--- src/rtl/fifo_sync_pkg.sv ---
// fifo_sync_pkg: shared default sizing for the synchronous FIFO.
//   DEFAULT_DEPTH     - number of storage locations (power of two, >= 2)
//   DEFAULT_WIDTH     - data bits per location
//   DEFAULT_PTR_WIDTH - address bits, log2(DEFAULT_DEPTH)
package fifo_sync_pkg;
    localparam int DEFAULT_DEPTH     = 16;
    localparam int DEFAULT_WIDTH     = 8;
    localparam int DEFAULT_PTR_WIDTH = 4;
endpackage

--- src/rtl/fifo_sync_mem.sv ---
// fifo_sync_mem: storage array for fifo_sync. Synchronous write port and a
// registered read port; intentionally has no reset so it maps onto RAM.
//   clk_i   - clock
//   we_i    - write enable, waddr_i/wdata_i sampled on the rising edge
//   re_i    - read enable, rdata_o loads mem[raddr_i] on the rising edge
//   rdata_o - registered read data, holds when re_i is low
module fifo_sync_mem
    import fifo_sync_pkg::*;
#(
    parameter int DEPTH     = DEFAULT_DEPTH,
    parameter int WIDTH     = DEFAULT_WIDTH,
    parameter int PTR_WIDTH = DEFAULT_PTR_WIDTH
) (
    input  logic                 clk_i,
    input  logic                 we_i,
    input  logic [PTR_WIDTH-1:0] waddr_i,
    input  logic [WIDTH-1:0]     wdata_i,
    input  logic                 re_i,
    input  logic [PTR_WIDTH-1:0] raddr_i,
    output logic [WIDTH-1:0]     rdata_o
);
    logic [WIDTH-1:0] mem_q [DEPTH];
    logic [WIDTH-1:0] rdata_q;

    always_ff @(posedge clk_i) begin
        if (we_i) mem_q[waddr_i] <= wdata_i;
        if (re_i) rdata_q <= mem_q[raddr_i];
    end

    assign rdata_o = rdata_q;
endmodule

--- src/rtl/fifo_sync.sv ---
// fifo_sync: single-clock FIFO with wrap-toggle pointers, combinational
// full/empty flags and one-cycle error pulses for rejected accesses.
//   clk_i, rst_i      - clock, asynchronous active-high reset
//   wr_en_i, wdata_i  - write request and data
//   full_o            - DEPTH entries stored
//   wr_error_o        - pulse: write rejected because full on previous edge
//   rd_en_i, rdata_o  - read request, registered read data (1-cycle latency)
//   empty_o           - zero entries stored
//   rd_error_o        - pulse: read rejected because empty on previous edge
module fifo_sync
    import fifo_sync_pkg::*;
#(
    parameter int DEPTH     = DEFAULT_DEPTH,
    parameter int WIDTH     = DEFAULT_WIDTH,
    parameter int PTR_WIDTH = DEFAULT_PTR_WIDTH
) (
    input  logic             clk_i,
    input  logic             rst_i,
    input  logic             wr_en_i,
    input  logic [WIDTH-1:0] wdata_i,
    output logic             full_o,
    output logic             wr_error_o,
    input  logic             rd_en_i,
    output logic [WIDTH-1:0] rdata_o,
    output logic             empty_o,
    output logic             rd_error_o
);
    // MSB of each pointer is the wrap toggle; the rest is the address.
    logic [PTR_WIDTH:0] wr_ptr_q, wr_ptr_d;
    logic [PTR_WIDTH:0] rd_ptr_q, rd_ptr_d;
    logic               wr_acc, rd_acc;
    logic               wr_error_q, rd_error_q;
    logic               rd_seen_q;
    logic [WIDTH-1:0]   mem_rdata;

    assign empty_o = (wr_ptr_q == rd_ptr_q);
    assign full_o  = (wr_ptr_q[PTR_WIDTH-1:0] == rd_ptr_q[PTR_WIDTH-1:0]) &&
                     (wr_ptr_q[PTR_WIDTH] != rd_ptr_q[PTR_WIDTH]);

    assign wr_acc = wr_en_i && !full_o;
    assign rd_acc = rd_en_i && !empty_o;

    // Natural overflow of the PTR_WIDTH+1 bit add gives the modulo 2*DEPTH wrap.
    always_comb begin
        wr_ptr_d = wr_ptr_q;
        rd_ptr_d = rd_ptr_q;
        if (wr_acc) wr_ptr_d = wr_ptr_q + 1'b1;
        if (rd_acc) rd_ptr_d = rd_ptr_q + 1'b1;
    end

    always_ff @(posedge clk_i or posedge rst_i) begin
        if (rst_i) begin
            wr_ptr_q   <= '0;
            rd_ptr_q   <= '0;
            wr_error_q <= 1'b0;
            rd_error_q <= 1'b0;
            rd_seen_q  <= 1'b0;
        end else begin
            wr_ptr_q   <= wr_ptr_d;
            rd_ptr_q   <= rd_ptr_d;
            wr_error_q <= wr_en_i && full_o;
            rd_error_q <= rd_en_i && empty_o;
            if (rd_acc) rd_seen_q <= 1'b1;
        end
    end

    // Read and write never hit the same address in one edge: that needs
    // full (write rejected) or empty (read rejected).
    fifo_sync_mem #(
        .DEPTH    (DEPTH),
        .WIDTH    (WIDTH),
        .PTR_WIDTH(PTR_WIDTH)
    ) u_mem (
        .clk_i  (clk_i),
        .we_i   (wr_acc),
        .waddr_i(wr_ptr_q[PTR_WIDTH-1:0]),
        .wdata_i(wdata_i),
        .re_i   (rd_acc),
        .raddr_i(rd_ptr_q[PTR_WIDTH-1:0]),
        .rdata_o(mem_rdata)
    );

    // The RAM read register has no reset; mask it until the first read
    // after reset so rdata_o reads 0 asynchronously under reset.
    assign rdata_o    = rd_seen_q ? mem_rdata : '0;
    assign wr_error_o = wr_error_q;
    assign rd_error_o = rd_error_q;
endmodule

--- config.mk ---
export PLATFORM = ihp-sg13g2
export DESIGN_NAME = fifo_sync
export DESIGN_NICKNAME = d
export VERILOG_FILES = /design/src/rtl/fifo_sync_pkg.sv /design/src/rtl/fifo_sync_mem.sv /design/src/rtl/fifo_sync.sv
export SDC_FILE = /design/constraint.sdc
export NUM_CORES = 1
export LEC_CHECK = 0
export CORE_MARGIN = 20
export CORE_UTILIZATION = 35
export CTS_CLUSTER_SIZE = 8
export DETAILED_ROUTE_END_ITERATION = 8
export DONT_BUFFER_PORTS = 1
export SYNTH_ARGS = -nofsm -noshare
export SYNTH_HDL_FRONTEND = slang
export SYNTH_SLANG_ARGS = --single-unit
--- constraint.sdc ---
create_clock -name clk_i -period 2.1 [get_ports clk_i]
set_input_delay 0.42 -clock clk_i [delete_from_list [all_inputs] [get_ports clk_i]]
set_output_delay 0.42 -clock clk_i [all_outputs]
set_load 0.02 [all_outputs]
### Yosys cells after proc, flatten, opt, wreduce, memory -nomap -nowiden

Memory sizes are Yosys's and may differ from the RTL's. A register that Yosys moved wholly into a read port is not among the register bits.
Cells that the tools add are included.

| storage, ports and cells | value |
|---|---|
| logic and storage cells | 21 |
| register bits | 13 |
| input bits | 12 |
| output and inout bits | 12 |
| memories kept | 1 |
| RAM bits | 128 |

Memories:

| memory | depth | bits a word | read ports | clocked after memory_dff | write ports | line | RTL |
|---|---|---|---|---|---|---|---|
| u_mem.mem_q | 16 | 8 | 1 | 1 | 1 | fifo_sync_mem.sv:22 | `logic [WIDTH-1:0] mem_q [DEPTH];` |

| cells by class | value |
|---|---|
| reductions and logical operators | 7 |
| equal/unequal tests | 3 |
| mux-type cells | 3 |
| add/sub/neg operators | 2 |

Operators with widths:

| operator | number |
|---|---|
| $add A5 B1 Y5 const B | 2 |
| $mux W8 | 1 |
| $eq A5 B5 Y1 | 1 |
| $logic_and A1 B1 Y1 | 5 |
| $eq A4 B4 Y1 | 1 |
| $logic_not A1 Y1 | 2 |
| $mux W1 | 2 |
| $ne A1 B1 Y1 | 1 |

### Depth between registers and ports, before layout

Gate-level depths: netlist of the first run.

| logic depth | value |
|---|---|
| depth after elaboration | 6 |
| depth in mapped cells | 9 |
| mapped depth without buffers | 5 |

### Cells and area by module

A second synthesis of the first run with hierarchy kept.

| second synthesis, totals | value |
|---|---|
| cell total of the unflattened synthesis | 491 |
| area, all modules | 13,036.2 um^2 |

Modules (own cells, without submodules):

| module | cells each | times used | area each (um^2) | seq. area each (um^2) |
|---|---|---|---|---|
| fifo_sync_mem | 420 | 1 | 11,762.5 | 6,662.5 |
| fifo_sync | 71 | 1 | 1,273.7 | 636.9 |

### Least setup slack after synthesis of the first run

No wires, ideal clock.

| path | value |
|---|---|
| path type | flip-flop to flip-flop |
| from | reg rd_ptr_q[0] |
| to | mem u_mem.mem_q[8][0] (netlist name) |
| buffers on the path | 3 |
| setup slack | 0.791 ns |
| required time | 1.978 ns |
| arrival time | 1.187 ns |
| setup time | 0.122 ns |
| cell stages (with the launch flop) | 9 |
| clock period less this slack | 1.309 ns |
| cells stage by stage | dfrbpq_1 > buf_16 > xnor2_1 > nand4_1 > buf_4 > o21ai_1 > or4_1 > buf_4 > mux2_1 |

| on the way | value |
|---|---|
| cells in the longest elaborated chain, start to end | 6 |

RTL lines:

| what | line | RTL |
|---|---|---|
| start, declared | fifo_sync.sv:30 | `logic [PTR_WIDTH:0] rd_ptr_q, rd_ptr_d;` |
| start signal, assigned | fifo_sync.sv:60 | `rd_ptr_q <= rd_ptr_d;` |
| $eq A4 B4 Y1 | fifo_sync.sv:37 | `assign full_o = (wr_ptr_q[PTR_WIDTH-1:0] == rd_ptr_q[PTR_WIDTH-1:0]) &&` |
| $logic_and A1 B1 Y1 | fifo_sync.sv:37 |  |
| $logic_not A1 Y1 | fifo_sync.sv:40 | `assign wr_acc = wr_en_i && !full_o;` |
| $logic_and A1 B1 Y1 | fifo_sync.sv:40 |  |
| $mux W1 | fifo_sync_mem.sv:26 | `if (we_i) mem_q[waddr_i] <= wdata_i;` |
| $mux W1 (implied by the code) | fifo_sync_mem.sv:26 |  |
| end, declared | fifo_sync_mem.sv:22 |  |

No other way between the ends.

### Worst setup path after layout of the first run

| path | value |
|---|---|
| from | reg rd_ptr_q[0] |
| to | reg u_mem.rdata_q[1] (netlist: u_mem.rdata_o[1]), read port of u_mem.mem_q |

| on the way | value |
|---|---|
| cells in the longest elaborated chain, start to end | 3 |

RTL lines:

| what | line | RTL |
|---|---|---|
| $eq A5 B5 Y1 | fifo_sync.sv:36 | `assign empty_o = (wr_ptr_q == rd_ptr_q);` |
| $logic_not A1 Y1 | fifo_sync.sv:41 | `assign rd_acc = rd_en_i && !empty_o;` |
| $logic_and A1 B1 Y1 | fifo_sync.sv:41 |  |
| end, declared | fifo_sync_mem.sv:23 | `logic [WIDTH-1:0] rdata_q;` |

Parallel ways exist; a longest one is shown, timed or not.
A chain may end at the register's enable or synchronous reset.

==> results of run 1 <==
## logic make-up after synthesis
family	share of synthesized area (%)
compound gates	1.83
xor+xnor	1.79
buf+inv	6.22
flops	56.1
mux	28.3
other cells	0.0558
simple gates	5.68
## per-layer routing
layer | GRT usage [%] | part of all wire [%] | vias up
Metal1 | - | - | 2135
Metal2 | 13.8 | 56 | 1896
Metal3 | 8.42 | 43 | 31
Metal4 | 0 | 1.1 | 0
Metal5 | 0 | 0 | -
## layout make-up
type                       count  area share [%]
clock inverter                11           0.398
sequential                   149            48.5
clock buffer                  49            10.0
inverter                      10           0.362
tie                          136            6.56
timing repair buffer          34            1.66
multi-input combinational    282            32.5
## power breakdown
group | total, mW | switching [mW] | internal [mW]
Combinational | 3.03 | 1.23 | 1.80
Clock | 3.27 | 0.996 | 2.27
Sequential | 6.19 | 0.497 | 5.70
## critical path: cells and delay by family, from the launching register on
kind / cells / cell delay, ns
AO/OA/AOI/OAI: 3 / 0.37
flip-flops: 1 / 0.24
buffers and inverters: 3 / 0.90
multiplexers: 1 / 0.34
## cell usage after synthesis, drive strengths merged
cell	number	share of area (%)
a21o	2	0.20
a21oi	8	0.60
a221oi	5	0.56
a22oi	4	0.33
and2	11	0.77
and4	1	0.11
buf	56	5.8
dfrbpq	149	56
inv	10	0.42
mux2	144	20
mux4	28	8.2
nand2	6	0.33
nand2b	9	0.63
nand3	3	0.21
nand4	3	0.25
nor2	12	0.67
nor2b	2	0.14
nor3	19	1.7
nor4	3	0.50
o21ai	2	0.14
or2	1	0.070
or4	3	0.33
tiehi	1	0.056
xnor2	12	1.3
xor2	4	0.45
## through the flow
step                      utilization, %  cell area (µm²)
final                               41.4            15000
after global routing                41.4            15000
after CTS                           41.4            15000
after detailed placement            37.1            13500
after global placement              37.1            13500
after floorplan                        -            14000
## flip-flops by register name, indices dropped and copies added, names as in the netlist
| name | cells |
|---|---|
| rd_error_o | 1 |
| u_mem.rdata_o | 8 |
| rd_ptr_q | 5 |
| rd_seen_q | 1 |
| u_mem.mem_q | 128 |
| wr_ptr_q | 5 |
| wr_error_o | 1 |
## how the worst min path moves through the flow
stage / startpoint / endpoint / slack [ns] / cells after the start
CTS: rd_en_i / rd_error_o / 0.11 / 1
global route: rd_en_i / rd_error_o / 0.1 / 1
finish: rd_en_i / rd_error_o / 0.13 / 1
detailed placement: u_mem.rdata_o[6] / u_mem.rdata_o[6] / 0.29 / 2
floorplan: u_mem.rdata_o[0] / u_mem.rdata_o[0] / 0.27 / 2
global placement: u_mem.rdata_o[4] / u_mem.rdata_o[4] / 0.28 / 2
==> flow_metrics.tcl, run 1 <==
set metrics [dict create \
    antenna_found_initial 0 \
    drv_slew 0 \
    crit_top_cell "buf_1" \
    reg2reg_to "u_mem.rdata_o[1]" \
    ys_ff_latch 149 \
    io_pins 24 \
    violations "fanout limit" \
    crit_fanout 8 \
    grt_setup_unrepaired "no" \
    post-cts-setup-buffers 0 \
    start_util_pct 35.7 \
    post-route-min-period_ns 1.97 \
    p_total_mw 12.5 \
    start_kind "flip-flop" \
    drv_fanout 1 \
    cts_root_buf "buf_8" \
    grt-ovfl-total 0 \
    final_cell_mix "dfrbpq_1, mux2_1, tiehi" \
    status "complete, but fails checks" \
    hold_viol_final 0 \
    crit_start "rd_ptr_q[0]" \
    area_growth_pct 15.7 \
    port_buffers 0 \
    worst_ep_required_time_ns 2.35 \
    worstSetupEndpointType "flip-flop" \
    seq_area_um2 7300 \
    setup_viol 0 \
    gp_congestion 0.461 \
    layout_commonest_cell "dfrbpq_1" \
    finalCritPeriodShare_pct 93.9 \
    cts.path.max_buffers 3 \
    grtUsageTotal_pct 5.41 \
    path_clk_slew_ns 0.03 \
    routedWlPerCell_um 31.7 \
    tns_ns 0 \
    ant_nets 0 \
    max_stage_delay_ns 0.40 \
    r2r_start "rd_ptr_q[0]" \
    hold_buffers 0 \
    routed_via_density 6.05 \
    worst_slack_ns 0.128 \
    fmax_ghz 0.507 \
    ys_seq_area_share_pct 56.1 \
    nNetsFinal 674 \
    fill_cells 2098 \
    core_area_um2 36400 \
    cts_sinks 149 \
    dieWidth_um 233 \
    hold_slack_ns 0.135 \
    grt_max_degree 17 \
    wirelength_um 21300 \
    ys_types 31 \
    synthCells 498 \
    peakVddDrop_uv 9440 \
    num_vias 4062 \
    cp-endpoint "u_mem.rdata_o[1]" \
    grt_pass1_vias 4577 \
    place_hpwl_um 15300 \
    die_h_um 233 \
    fin_cells 671 \
    multi_input_area_um2 4890 \
    crit_chain "buf_1 > buf_1 > buf_1 > mux4_1 > a22oi_1 > a21oi_1 > a21o_1" \
    worst_slew_pin_slew_ns 0.804 \
    drcViolationCount 0 \
    critPathArrivalTime_ns 2.22 \
    antenna_cells 0 \
    cts_buffers 49 \
    timing.max_cap.violations 0 \
    die_area_um2 54200 \
    grt_first_pass_wirelength_um 33100 \
    min-delay-path-class "in -> reg" \
    reg2reg_setup_slack_ns 0.13 \
    metal4_length_um 240 \
    relSlewSlack_pct 68.0 \
    syn_area_per_cell_um2 26.1 \
    power_density_nw_per_um2 830 \
    cts_tree "built" \
    rr_worst_depth 7 \
    drt_iter0_drc 163 \
    p_leak_nw 1440 \
    rows 50 \
    critPathKind "reg -> reg" \
    metal3_length_um 9210 \
    ys_warn_count 1 \
    cts_resized 0 \
    drtPass1Iterations 4 \
    n_tap_cell 0 \
    insertion_delay_ns 0.37 \
    metal2_length_um 11800 \
    layout-drive-gt1-share_pct 9.09 \
    dp_cells 611 \
    dpl_worst_slack_ns 0.118 \
    slowest_stage "buf_1" \
    fin_worst_skew_ns 0.00425 \
    synth_area_um2 13000 \
    htree_levels 5 \
]
Power figures use the tool's default switching activity.
==> run 2, diff against run 1 <==
--- a/config.mk
+++ b/config.mk
@@ -6,7 +6,7 @@
 export NUM_CORES = 1
 export LEC_CHECK = 0
 export CORE_MARGIN = 20
-export CORE_UTILIZATION = 35
+export CORE_UTILIZATION = 25
 export CTS_CLUSTER_SIZE = 8
 export DETAILED_ROUTE_END_ITERATION = 8
 export DONT_BUFFER_PORTS = 1
==> constraint.sdc (replaced) <==
create_clock -name clk_i -period 2.1 [get_ports clk_i]
set_input_delay 0.21 -clock clk_i [delete_from_list [all_inputs] [get_ports clk_i]]
set_output_delay 0.21 -clock clk_i [all_outputs]
set_load 0.02 [all_outputs]
==> run 2 against run 1 <==
  * The flow still finishes with violations (fanout limit)
  * Worst hold slack got worse by 0.036 ns
  * Flip-flop and latch count unchanged
  * Global-route usage decreased by 1.2 points
  * Core utilization decreased by 11 points
  * Combinational power about the same
  * Total power increased by 0.23%
  * First-iteration DRC count decreased by 15%
  * Cell area increased by 2.3%
  * Sequential power about the same
  * Critical path type unchanged
  * Largest cell class unchanged
  * Highest routed layer unchanged
==> flow_metrics.tcl, run 2 (synthesized netlist as in run 1, its figures left out) <==
set metrics [dict create \
    p_leak_nw 2310 \
    hold_buffers 10 \
    area_growth_pct 18.3 \
    reg2reg_setup_slack_ns 0.24 \
    cts_sinks 149 \
    num_vias 4084 \
    nNetsFinal 708 \
    max_stage_delay_ns 0.35 \
    dieWidth_um 268 \
    fin_worst_skew_ns 0.00535 \
    relSlewSlack_pct 66.6 \
    start_util_pct 25.6 \
    rows 59 \
    largest_reg_flops 128 \
    antenna_found_initial 0 \
    violations "fanout limit" \
    slowest_stage "o21ai_1" \
    final_cell_mix "dfrbpq_1, mux2_1, tiehi" \
    placed_area_um2 13500 \
    metal3_length_um 10900 \
    htree_levels 5 \
    layout_commonest_cell "dfrbpq_1" \
    routedWlPerCell_um 32.2 \
    worst_slack_ns 0.236 \
    cts_resized 0 \
    timing.max_cap.violations 0 \
    layout-drive-gt1-share_pct 8.94 \
    hold_viol_final 0 \
    grt-ovfl-total 0 \
    crit_top_cell "buf_1" \
    fmax_ghz 0.536 \
    grt_first_pass_wirelength_um 33600 \
    r2r_start "wr_ptr_q[2]" \
    status "complete, but fails checks" \
    die_h_um 268 \
    drt_iter0_drc 138 \
    cts_tree "built" \
    crit_fanout 8 \
    min-delay-path-class "in -> reg" \
    drtPass1Iterations 4 \
    drv_fanout 1 \
    cts_root_buf "buf_8" \
    hold_slack_ns 0.0986 \
    top_layer_used "Metal4" \
    path_clk_slew_ns 0.03 \
    grtUsageTotal_pct 4.20 \
    wirelength_um 22700 \
    metal2_length_um 11700 \
    die_area_um2 71900 \
    grt_max_degree 17 \
    min_from "wr_en_i" \
    worst_ep_required_time_ns 2.35 \
    drv_slew 0 \
    finalInstanceArea_um2 15400 \
    worst_slew_pin_slew_ns 0.838 \
    crit_start "wr_ptr_q[2]" \
    antenna_cells 0 \
    cp_top_family "buffers and inverters" \
    insertion_delay_ns 0.37 \
    port_buffers 0 \
    peakVddDrop_uv 8320 \
    grt_setup_unrepaired "no" \
    path_buf_inv 3 \
    io_pins 24 \
    finalCritPeriodShare_pct 88.8 \
    setup_viol 0 \
    top_register "u_mem.mem_q" \
    cts.path.max_buffers 3 \
    worstSetupEndpointType "flip-flop" \
    dpl_worst_slack_ns 0.250 \
    ant_nets 0 \
    routed_via_density 5.79 \
    cts_buffers 49 \
    power_density_nw_per_um2 813 \
    gp_congestion 0.463 \
    place_hpwl_um 15900 \
    critPathArrivalTime_ns 2.11 \
    core_area_um2 50700 \
    fill_cells 3256 \
    tns_ns 0 \
    drcViolationCount 0 \
    metal4_length_um 165 \
    post-cts-setup-buffers 0 \
    p_total_mw 12.5 \
    start_kind "flip-flop" \
    n_tap_cell 0 \
    grt_pass1_vias 4504 \
    post-route-min-period_ns 1.86 \
    crit_chain "xnor2_1 > nand4_1 > o21ai_1 > buf_1 > buf_4 > nor3_2 > buf_1 > mux2_1" \
    critPathKind "reg -> reg" \
]
==> run 2: cell type report <==
cell class / count / area [µm²] / area share, %
clock buffers: 49 / 1500 / 9.77
flip-flops and latches: 149 / 7300 / 47.4
inverters: 10 / 54.4 / 0.354
multi-input cells: 282 / 4890 / 31.8
tie cells: 136 / 987 / 6.41
repair buffers: 68 / 597 / 3.88
clock inverters: 11 / 59.9 / 0.389
==> run 2: worst reg2reg max path: cells and delay by family (launching register included) <==
family                 cells  stage delay [ns]
buffers and inverters      3             0.54
AO/OA/AOI/OAI              1             0.35
flip-flops                 1             0.29
AND/OR/NAND/NOR            2             0.21
multiplexers               1             0.19
XOR/XNOR                   1             0.15
==> run 2: final timing paths <==
path / endpoint / cells after the start
min in group asynchronous: rd_ptr_q[1] / 1
min reg2reg: u_mem.rdata_o[5] / 2
min: wr_ptr_q[0] / 2
max in group asynchronous: rd_seen_q / 2
max reg2reg: u_mem.mem_q[6][6] / 8
max: u_mem.mem_q[6][6] / 8
==> run 2: power by group <==
part	internal, mW	switching, mW	total, mW
logic	1.82	1.23	3.05
clock network	2.27	0.993	3.27
registers	5.70	0.504	6.20
==> run 2: per-stage QoR <==
step           utilization [%]  cells
6_report                  30.3    705
5_1_grt                   30.3    705
4_1_cts                   30.1    689
3_5_place_dp              26.7    619
3_3_place_gp              26.7    619
2_1_floorplan                -    633
==> run 2: routing by layer <==
| layer | global-route usage [%] | vias up |
|---|---|---|
| Metal1 | - | 2203 |
| Metal2 | 9.82 | 1847 |
| Metal3 | 7.25 | 34 |
| Metal4 | 0 | 0 |
| Metal5 | 0 | - |
==> run 3, diff against run 2 <==
==> constraint.sdc (replaced) <==
create_clock -name clk_i -period 2.1 [get_ports clk_i]
set_input_delay 0 -clock clk_i [delete_from_list [all_inputs] [get_ports clk_i]]
set_output_delay 0 -clock clk_i [all_outputs]
set_load 0.02 [all_outputs]
==> run 3 against run 2 <==
  * First-iteration DRC count is 17% higher
  * Critical path type unchanged
  * The run still ends with fanout limit unresolved
  * Sequential share of layout area is 0.073 points lower
  * Worst hold slack improved by 0.038 ns
  * Clock skew decreased by 0.00067 ns
  * Largest power group unchanged
  * Sequential power about the same
  * Total power about the same
  * Routed wire length is essentially flat
  * Largest cell class unchanged
  * Via count up 1.7%
  * Critical path depth fell by 3
  * Die area unchanged
==> flow_metrics.tcl, run 3 (synthesized netlist as in run 1, its figures left out) <==
set metrics [dict create \
    status "complete, but fails checks" \
    violations "fanout limit" \
    insertion_delay_ns 0.38 \
    worst_ep_required_time_ns 2.35 \
    ant_nets 0 \
    post-cts-setup-buffers 0 \
    drv_fanout 1 \
    grt_first_pass_wirelength_um 33300 \
    fmax_ghz 0.529 \
    htree_levels 5 \
    cts_sinks 149 \
    antenna_cells 0 \
    seq_area_um2 7300 \
    fin_worst_skew_ns 0.00468 \
    rows 59 \
    drt_iter0_drc 162 \
    top_register "u_mem.mem_q" \
    setup_viol 0 \
    start_util_pct 25.6 \
    tns_ns 0 \
    num_vias 4152 \
    drcViolationCount 0 \
    relSlewSlack_pct 63.2 \
    post-route-min-period_ns 1.89 \
    critPathKind "reg -> reg" \
    layout-drive-gt1-share_pct 8.91 \
    p_leak_nw 2320 \
    place_hpwl_um 15700 \
    io_pins 24 \
    min-delay-path-class "in -> reg" \
    nNetsFinal 710 \
    timing.max_cap.violations 0 \
    dpl_worst_slack_ns 0.193 \
    worst_slack_ns 0.210 \
    cts_root_buf "buf_8" \
    routed_via_density 5.87 \
    layout_commonest_cell "dfrbpq_1" \
    peakVddDrop_uv 6990 \
    antenna_found_initial 0 \
    drtPass1Iterations 6 \
    worst_slew_pin_slew_ns 0.923 \
    largest_reg_flops 128 \
    finalCritPeriodShare_pct 90.0 \
    hold_viol_final 0 \
    grt_setup_unrepaired "no" \
    gp_congestion 0.463 \
    grt_pass1_vias 4511 \
    power_density_nw_per_um2 812 \
    dieWidth_um 268 \
    critPathArrivalTime_ns 2.14 \
    path_clk_slew_ns 0.03 \
    wirelength_um 22700 \
    whs_path_depth 2 \
    cts_tree "built" \
    p_total_mw 12.5 \
    n_tap_cell 0 \
    cts.path.max_buffers 3 \
    reg2reg_setup_slack_ns 0.21 \
    start_kind "flip-flop" \
    metal2_length_um 11600 \
    grt_max_degree 17 \
    routedWlPerCell_um 32.1 \
    grtUsageTotal_pct 4.17 \
    multi_input_area_um2 4890 \
    cts_buffers 49 \
    die_area_um2 71900 \
    die_h_um 268 \
    final_cell_mix "dfrbpq_1, mux2_1, tiehi" \
    grt-ovfl-total 0 \
    drv_slew 0 \
    metal3_length_um 10900 \
    metal4_length_um 171 \
    core_area_um2 50700 \
    worstSetupEndpointType "flip-flop" \
    port_buffers 0 \
    fill_cells 3222 \
    rr_worst_depth 5 \
    area_growth_pct 18.5 \
    crit_fanout 8 \
]
[run 3: cell count changes in the layout (fill, tap and decap cells not counted)]
cell	delta
dlygate4sd3_1	+1
buf_1	+1
[run 3: per-stage QoR]
stage          area, µm²  hold WS [ns]  utilization (%)  cells
2_1_floorplan      14000        0.0865                -    633
4_1_cts            15300         0.118             30.1    691
6_report           15400         0.137             30.4    707
3_5_place_dp       13600        0.0905             26.7    620
5_1_grt            15400         0.106             30.4    707
3_3_place_gp       13600        0.0901             26.7    620
[run 3: path summary, 6_finish.rpt]
check / startpoint / endpoint
max: rd_ptr_q[2] / u_mem.mem_q[1][0]
min: rd_en_i / rd_error_o
max reg2reg: rd_ptr_q[2] / u_mem.mem_q[1][0]
min reg2reg: u_mem.rdata_o[5] / u_mem.rdata_o[5]
max in group asynchronous: rst_i / rd_seen_q
min in group asynchronous: rst_i / rd_error_o
[run 3: final cells by class]
| type | count | area share (%) |
|---|---|---|
| flip-flops and latches | 149 | 47.4 |
| multi-input cells | 282 | 31.7 |
| clock buffers | 49 | 9.76 |
| tie cells | 136 | 6.40 |
| repair buffers | 70 | 4.03 |
| clock inverters | 11 | 0.388 |
| inverters | 10 | 0.353 |
[run 3: where the power goes]
part           internal (mW)  total (mW)  switching (mW)
logic                   1.82        3.05            1.23
registers               5.70        6.20           0.507
clock network           2.27        3.27           0.995
total                   9.79        12.5            2.73
[run 3: metal layers]
layer	global-route usage (%)	part of all wire (%)	vias up
Metal5	0	0.14	-
Metal2	9.81	51	1904
Metal1	-	-	2206
Metal3	7.11	48	40
Metal4	0	0.75	2
[run 3: critical path, stage by stage, from the launching register on]
cell and delay [ns]:
dfrbpq_1 0.29, xnor2_1 0.13, nand4_1 0.08, o21ai_1 0.19
nor4_2 0.78, mux2_1 0.31
[run 3: timing repair]
item | 4_1_cts | 5_1_grt
hold buffers | 11 | 0
resized for setup | 0 | 0
hold endpoints to repair | 143 | 0
